==> src/rtl/regfile_32x32_pkg.sv <==
// Shared CPU definitions: register-file geometry, special register indices
// and the write-back bundle that the register file consumes.
package regfile_32x32_pkg;

  localparam int CPU_DATA_W = 32;
  localparam int CPU_ADDR_W = 5;

  localparam logic [CPU_ADDR_W-1:0] REG_ZERO = 5'd0;
  localparam logic [CPU_ADDR_W-1:0] REG_RA   = 5'd31;

  typedef struct packed {
    logic                  we;
    logic [CPU_ADDR_W-1:0] waddr;
    logic [CPU_DATA_W-1:0] wdata;
  } wr_port_t;

endpackage

==> src/rtl/regfile_32x32_if.sv <==
// Register-file bus: one write port and two read ports.
// The master is the core (write-back plus operand fetch), the slave is the register file.
interface regfile_32x32_if #(
  parameter int DATA_W = 32,
  parameter int ADDR_W = 5
);
  logic              we;
  logic [ADDR_W-1:0] waddr;
  logic [DATA_W-1:0] wdata;
  logic [ADDR_W-1:0] raddr1;
  logic [ADDR_W-1:0] raddr2;
  logic [DATA_W-1:0] rdata1;
  logic [DATA_W-1:0] rdata2;

  modport master (
    output we, waddr, wdata, raddr1, raddr2,
    input  rdata1, rdata2
  );

  modport slave (
    input  we, waddr, wdata, raddr1, raddr2,
    output rdata1, rdata2
  );
endinterface

==> src/rtl/regfile_32x32_read_port.sv <==
// One combinational read port: it forces register 0 to zero and, when
// REGFILE_BYPASS_EN is defined, forwards the in-flight write-back data.
module regfile_read_port
  import regfile_32x32_pkg::*;
#(
  parameter int DATA_W = 32,
  parameter int ADDR_W = 5
) (
  input  logic [ADDR_W-1:0] i_raddr,
  input  logic [DATA_W-1:0] i_word,
`ifdef REGFILE_BYPASS_EN
  input  logic              i_fwd_en,
  input  logic [ADDR_W-1:0] i_waddr,
  input  logic [DATA_W-1:0] i_wdata,
`endif
  output logic [DATA_W-1:0] o_rdata
);

  logic w_is_zero;
  assign w_is_zero = (i_raddr == ADDR_W'(REG_ZERO));

`ifdef REGFILE_BYPASS_EN
  logic w_hit;
  assign w_hit = i_fwd_en && (i_waddr == i_raddr);

  // Index 0 takes priority, so a stray write to r0 can never be forwarded.
  assign o_rdata = w_is_zero ? '0 : (w_hit ? i_wdata : i_word);
`else
  assign o_rdata = w_is_zero ? '0 : i_word;
`endif

endmodule

==> src/rtl/regfile_32x32.sv <==
// 32x32 MIPS general-purpose register file: async-clear storage, clocked
// write port, two combinational read ports (write-through when REGFILE_BYPASS_EN).
module regfile_32x32
  import regfile_32x32_pkg::*;
#(
  parameter int DATA_W = CPU_DATA_W,
  parameter int ADDR_W = CPU_ADDR_W
) (
  input  logic           clk,
  input  logic           rst,
  regfile_32x32_if.slave bus
);

  localparam int DEPTH = 2 ** ADDR_W;

  logic [DATA_W-1:0] r_mem [0:DEPTH-1];
  logic [DATA_W-1:0] w_word1;
  logic [DATA_W-1:0] w_word2;

  // Reset clears the whole array; r0 is never written afterwards, so it stays zero.
  always_ff @(posedge clk or posedge rst) begin
    if (rst) begin
      for (int i = 0; i < DEPTH; i++) r_mem[i] <= '0;
    end else if (bus.we && (bus.waddr != ADDR_W'(REG_ZERO))) begin
      r_mem[bus.waddr] <= bus.wdata;
    end
  end

  assign w_word1 = r_mem[bus.raddr1];
  assign w_word2 = r_mem[bus.raddr2];

`ifdef REGFILE_BYPASS_EN
  // A write that reset is about to discard must not be forwarded either.
  logic w_fwd_en;
  assign w_fwd_en = bus.we && !rst;
`endif

  regfile_read_port #(.DATA_W(DATA_W), .ADDR_W(ADDR_W)) u_rd1 (
    .i_raddr  (bus.raddr1),
    .i_word   (w_word1),
`ifdef REGFILE_BYPASS_EN
    .i_fwd_en (w_fwd_en),
    .i_waddr  (bus.waddr),
    .i_wdata  (bus.wdata),
`endif
    .o_rdata  (bus.rdata1)
  );

  regfile_read_port #(.DATA_W(DATA_W), .ADDR_W(ADDR_W)) u_rd2 (
    .i_raddr  (bus.raddr2),
    .i_word   (w_word2),
`ifdef REGFILE_BYPASS_EN
    .i_fwd_en (w_fwd_en),
    .i_waddr  (bus.waddr),
    .i_wdata  (bus.wdata),
`endif
    .o_rdata  (bus.rdata2)
  );

endmodule

==> src/flat_wrapper.sv <==
// flat-port wrapper written by rule: the top's interface ports become plain ports
module regfile_32x32_flat import regfile_32x32_pkg::*;
#(
  parameter int DATA_W = CPU_DATA_W,
  parameter int ADDR_W = CPU_ADDR_W
)
  (clk, rst, bus_we, bus_waddr, bus_wdata, bus_raddr1, bus_raddr2, bus_rdata1, bus_rdata2);
  regfile_32x32_if #(.DATA_W(DATA_W), .ADDR_W(ADDR_W)) bus_i ();
  input  logic clk;
  input  logic rst;
  input wire logic [$bits(bus_i.we)-1:0] bus_we;
  input wire logic [$bits(bus_i.waddr)-1:0] bus_waddr;
  input wire logic [$bits(bus_i.wdata)-1:0] bus_wdata;
  input wire logic [$bits(bus_i.raddr1)-1:0] bus_raddr1;
  input wire logic [$bits(bus_i.raddr2)-1:0] bus_raddr2;
  output wire logic [$bits(bus_i.rdata1)-1:0] bus_rdata1;
  output wire logic [$bits(bus_i.rdata2)-1:0] bus_rdata2;
  assign bus_i.we = bus_we;
  assign bus_i.waddr = bus_waddr;
  assign bus_i.wdata = bus_wdata;
  assign bus_i.raddr1 = bus_raddr1;
  assign bus_i.raddr2 = bus_raddr2;
  assign bus_rdata1 = bus_i.rdata1;
  assign bus_rdata2 = bus_i.rdata2;
  regfile_32x32 #(.DATA_W(DATA_W), .ADDR_W(ADDR_W)) u_core (.clk(clk), .rst(rst), .bus(bus_i));
endmodule
==> config.mk <==
export PLATFORM = ihp-sg13g2
export DESIGN_NAME = regfile_32x32_flat
export DESIGN_NICKNAME = d
export VERILOG_FILES = /design/src/rtl/regfile_32x32_pkg.sv /design/src/rtl/regfile_32x32_if.sv /design/src/rtl/regfile_32x32_read_port.sv /design/src/rtl/regfile_32x32.sv /design/src/flat_wrapper.sv
export SDC_FILE = /design/constraint.sdc
export NUM_CORES = 2
export LEC_CHECK = 0
export BUFFER_PORTS_ARGS = -buffer_cell sg13g2_buf_2
export CORE_MARGIN = 24
export CORE_UTILIZATION = 40
export CTS_CLUSTER_DIAMETER = 80
export DETAILED_ROUTE_END_ITERATION = 8
export GPL_TIMING_DRIVEN = 1
export HOLD_SLACK_MARGIN = 0.15
export PLACE_DENSITY = 0.57
export SLEW_MARGIN = 20
export SYNTH_ARGS = -nofsm -noshare
export SYNTH_HDL_FRONTEND = slang
export SYNTH_SLANG_ARGS = --single-unit
==> constraint.sdc <==
create_clock -name clk -period 21.6 [get_ports clk]
set_clock_uncertainty 0.05 [all_clocks]
set_input_delay 0 -clock clk [delete_from_list [all_inputs] [get_ports clk]]
set_output_delay 0 -clock clk [all_outputs]
set_load 0.05 [all_outputs]
# == After elaboration in Yosys (flattened, before gate mapping) ==
# Index checks and enable logic that the tools add are counted.
# word_totals
reg_bits,1024
in_bits,50
output_inout_bits,64
word_cells,55
# classes
order_cmp,4
n_mux,11
bitwise_logic,3
reduce_logical,5
# ops
cell,count
1024-bit bitwise mux,1
32-bit binary-select mux with 5-bit select,2
32-bit two-way mux,7
32-bit demux with 5-bit select,1
6-bit >= comparator (second input constant),3
5-bit NOT with 6-bit output,3
5-bit zero test,2
6-bit by 1-bit < comparator with 1-bit output (second input constant),1
5-bit nonzero test,1
1-bit logical AND,2

# == Logic depth before layout (Yosys ltp) ==
# logic_depth
word_depth,6
mapped_depth,9
depth_no_buf,5

# == By module ==
# Synthesis repeated with hierarchy kept, for this count alone.
# unflattened
hier_cells,3882
hier_area_um2,103889.7
# modules_own_cells
module,instances,cells_per_inst,area_each_um2,seq_area_each_um2
regfile_32x32,1,3738,102721.3,48596.9
regfile_read_port,2,72,584.2,0.0

# == Least setup slack after synthesis ==
# OpenSTA, ideal clock, no wires.
# synth_timing
path_type,input to output
from,in bus_raddr1[0]
to,out bus_rdata1[16]
t_arrival_ns,1.134
slack_ns,20.416
stages,7
path_cell_list,buf_8 > buf_16 > buf_16 > buf_8 > mux4_1 > a21oi_1 > a221oi_1
# synth_via
elab_chain_len,5
elab_cells_between_ends,6
cone_classes,mux (4); bitwise (1); reduce/logical (1)
# synth_rtl
item,line_no,source
start: declaration,flat_wrapper.sv:14,input wire logic [$bits(bus_i.raddr1)-1:0] bus_raddr1;
5-bit NOT with 6-bit output (implied by the code),regfile_32x32.sv:29,assign w_word1 = r_mem[bus.raddr1];
32-bit binary-select mux with 5-bit select,regfile_32x32.sv:29,
32-bit two-way mux (implied by the code) (2 in a row),regfile_32x32.sv:29,
32-bit two-way mux (*),regfile_32x32_read_port.sv:29,assign o_rdata = w_is_zero ? '0 : i_word;
end: declaration,flat_wrapper.sv:16,output wire logic [$bits(bus_i.rdata1)-1:0] bus_rdata1;
# Every way passes the cells marked *; elsewhere a longest branch is shown, timed or not. The select of a mux whose other input is x is not followed.

# == Final worst setup path ==
# layout_timing
from,in bus_raddr2[0]
to,out bus_rdata2[19]
# layout_via
elab_chain_len,5
elab_cells_between_ends,6
cone_classes,mux (4); bitwise (1); reduce/logical (1)
# layout_rtl
item,line_no,source
start: declaration,flat_wrapper.sv:15,input wire logic [$bits(bus_i.raddr2)-1:0] bus_raddr2;
5-bit NOT with 6-bit output (implied by the code),regfile_32x32.sv:30,assign w_word2 = r_mem[bus.raddr2];
32-bit binary-select mux with 5-bit select,regfile_32x32.sv:30,
32-bit two-way mux (implied by the code) (2 in a row),regfile_32x32.sv:30,
32-bit two-way mux (*),regfile_32x32_read_port.sv:29,
end: declaration,flat_wrapper.sv:17,output wire logic [$bits(bus_i.rdata2)-1:0] bus_rdata2;
# Marks and branches as above.

==> impl_metrics.csv <==
group,metric,value,unit
run_status,outcome,"complete, but fails checks",
run_status,violations_in_the_final_reports,"max-fanout violations",
yosys,synth_largest_type_area_fraction,47.6,%
routing,wire_per_inst,57.9,um
clock_tree,cts_htree_levels,5,
worst_setup_path,critical-path-slowest-cell,"buf_1",
sta,fanout_violations,1,
sta,hold_violations,0,
sta,worst_slew_margin_rel,58.4,%
placed_design,port-buffer-count,113,
sta,setup_tns_after_final_layout,0,ps
global_route,antenna_found_initial,0,
final_layout,largest_register,"u_core.r_mem",
yosys,synth_most_common_cell,"mux2_1",
clock_tree,cts_tree,"done",
placed_design,placed_cells,4005,
die,core,254000,um^2
power,power.density,52.7,nW/um^2
worst_setup_path,critical_path.endpoint_type,"output pin",
final_layout,share_of_cells_above_drive_strength_1,7.52,%
sta,clock_period_minus_worst_slack,3240,ps
worst_setup_path,critical_path_start_type,"primary input",
die,tapCellCount,0,
power,post-layout-total-power,0.00571,W
worst_setup_path,r2r_setup_slack,20740,ps
yosys,syn_inst,3683,
routing,overall_via_count_from_detail_route,34200,
clock_tree,clock_latency_on_the_worst_skew_pair,420,ps
yosys,postSynthRegisterBits,992,
worst_setup_path,path_class,"in2out",
worst_setup_path,rr_startpoint,"u_core.r_mem[749]",
placed_design,gpl.final_weighted_congestion,0.473,
sta,max_clock_freq,0.309,GHz
run,timing.max_cap.violations,0,
clock_tree,clock_tree_buffer_depth,4,
global_route,largest_net_degree_at_the_start_of_global_routing,17,
final_layout,multi_input_area,44400,um^2
worst_hold_path,type_of_the_most_critical_hold_path,"in2reg",
clock_tree,setup_fix_bufs_post_cts,0,
worst_setup_path,worst-r2r-cell-count,2,
clock_tree,post_cts_resize_count,0,
sta,number_of_max_slew_violations_in_the_final_report,0,
sta,timing.final.setup_violations,0,
yosys,syn-mean-instance-area,27.7,um^2
final_layout,synthToLayoutAreaGrowth,6.13,%
die,std_cell_rows,133,
global_route,global_route_wire_length_before_repair,346000,um
yosys,syn_nets,3733,
sta,final_min_period_over_clock_period,15.0,%
routing,finalWirelength,247000,um
die,chipWidth,553,um
final_layout,footprint_of_the_flip_flops_and_latches,48600,um^2
clock_tree,cts.reportedPaths.clkPinSlew,20,ps
worst_hold_path,hold_path_end,"u_core.r_mem[586]",
worst_setup_path,timing.critical_path.mode_cell,"buf_1",
sta,max_slew.worst_pin.slew,1040,ps
yosys,synthesis.area,102000,um^2
worst_setup_path,critical_path_peak_fanout,8,
global_route,grt_remaining_overflow,0,
worst_setup_path,critical_path.cell_chain,"buf_2, buf_1, buf_1, buf_1, buf_1, buf_1, buf_1, mux4_1, mux2_1, a221oi_1, a221oi_1, buf_2",
worst_hold_path,holdPathStages,4,
worst_setup_path,cp.arrival,3190,ps
yosys,synth.cells.most_frequent,"mux2_1, dfrbpq_1, mux4_1",
global_route,grt.total_usage,10.2,%
final_layout,layout_top_registers,"u_core.r_mem (992)",
worst_setup_path,critPathMaxStageDelay,420,ps
placed_design,place.detailed.hpwl,180000,um
die,die_height,553,um
final_layout,instances_no_fill,4270,
final_layout,largest_reg_flops,992,
worst_setup_path,critical_path_buf_inv_count,8,
routing,drtPass1Iterations,5,
final_layout,diodes,0,
worst_setup_path,crit_family,"buffers and inverters",
routing,drc,0,
power,max-vdd-ir-drop,0.00104,V
die,top_level_ports,114,
routing,vias_cell,8.01,
final_layout,nets,4312,
yosys,synth_ff_type,"dfrbpq_1",
die,fp.dieArea,306000,um^2
yosys,synth-warning-count,1,
sta,grt_setup_unrepaired,"false",
worst_hold_path,min-delay-start,"bus_wdata[10]",
worst_setup_path,worstPathRequired,21550,ps
yosys,sequential_area_share_after_synthesis,47.6,%
power,leakagePower,9940,nW
yosys,synth_area_leaders,"dfrbpq_1, mux2_1, mux4_1, buf_8, buf_16",
die,initial_core_util,40.2,%
yosys,synth_cell_type_count,34,
clock_tree,ctsHoldBuffers,80,
yosys,netlist.top_cell.by_area,"dfrbpq_1",
global_route,first_global_vias,37000,
final_layout,fillers,14100,
routing,antenna_left,0,
clock_tree,cts_num_sinks,992,
clock_tree,cts_made_buffers,175,
routing,dr.first_iter.drc_count,1833,
clock_tree,clock-root-buffer,"buf_16",
worst_setup_path,timing.rr.end,"u_core.r_mem[749]",
==> power breakdown <==
group          switching [W]  total (W)  internal, W
clock network       0.000608    0.00182      0.00120
logic               0.000307   0.000754     0.000446
registers           0.000184    0.00314      0.00295
==> layer usage <==
layer | global-route usage (%) | vias up | wire [um]
Metal1 | - | 16500 | -
Metal2 | 22.1 | 17200 | 117000
Metal3 | 18.9 | 576 | 126000
Metal4 | 0.148 | 4 | 4300
Metal5 | 0 | - | 43
==> logic make-up after synthesis <==
| family | after synthesis | share of synthesized area [%] |
|---|---|---|
| DFF | 992 | 47.6 |
| AOI/OAI and AO/OA | 265 | 2.88 |
| muxes | 1634 | 37.9 |
| buffers and inverters | 479 | 8.99 |
| and+or+nand+nor | 313 | 2.63 |
==> how the worst max path moves through the flow <==
stage,startpoint,end,cells after the start,slack (ps)
after floorplan,rst,u_core.r_mem[0],1,4730
final,bus_raddr2[0],bus_rdata2[19],12,18360
after global placement,rst,u_core.r_mem[151],13,18400
after detailed placement,rst,u_core.r_mem[23],13,18350
after global routing,bus_raddr2[0],bus_rdata2[15],12,18240
after CTS,bus_raddr2[0],bus_rdata2[19],12,18440
==> through the flow <==
stage | util [%] | setup WS [ps] | hold WS, ps | instance area (um^2)
finish | 42.7 | 18360 | 253 | 108000
global route | 42.7 | 18240 | 166 | 108000
detailed placement | 39.0 | 18350 | 171 | 99000
global placement | 39.0 | 18400 | 177 | 99000
CTS | 42.7 | 18440 | 158 | 108000
floorplan | - | 4730 | 162 | 102000
==> area by class of cell <==
type                    count  share of cell area [%]
flip-flops and latches    992                    44.8
multi-input cells        2212                    40.9
clock buffers             180                    7.47
repair buffers            873                    6.70
inverters                   8                  0.0435
clock inverters             5                  0.0284
==> worst reg2reg max path: cells and delay by family (launching register included) <==
| kind | cells | stage delay, ps |
|---|---|---|
| buffers and inverters | 1 | 380 |
| DFF | 1 | 190 |
| muxes | 1 | 120 |
==> layout by cell type, fill, tap and decap left out, drive strengths merged <==
| cell | instances |
|---|---|
| and3 | 2 |
| nor3 | 14 |
| nand3b | 2 |
| nand2b | 38 |
| o21ai | 56 |
| a22oi | 95 |
| nand4 | 5 |
| mux4 | 457 |
| nor2 | 69 |
| a21oi | 46 |
| mux2 | 1177 |
| nand3 | 23 |
| and2 | 27 |
| nand2 | 96 |
| a221oi | 67 |
| or4 | 1 |
| buf | 973 |
| nor2b | 28 |
| a21o | 1 |
| or3 | 1 |
| inv | 13 |
| nor4 | 2 |
| dlygate4sd3 | 80 |
| or2 | 5 |
| dfrbpq | 992 |
(Power assumes the default switching activity.)
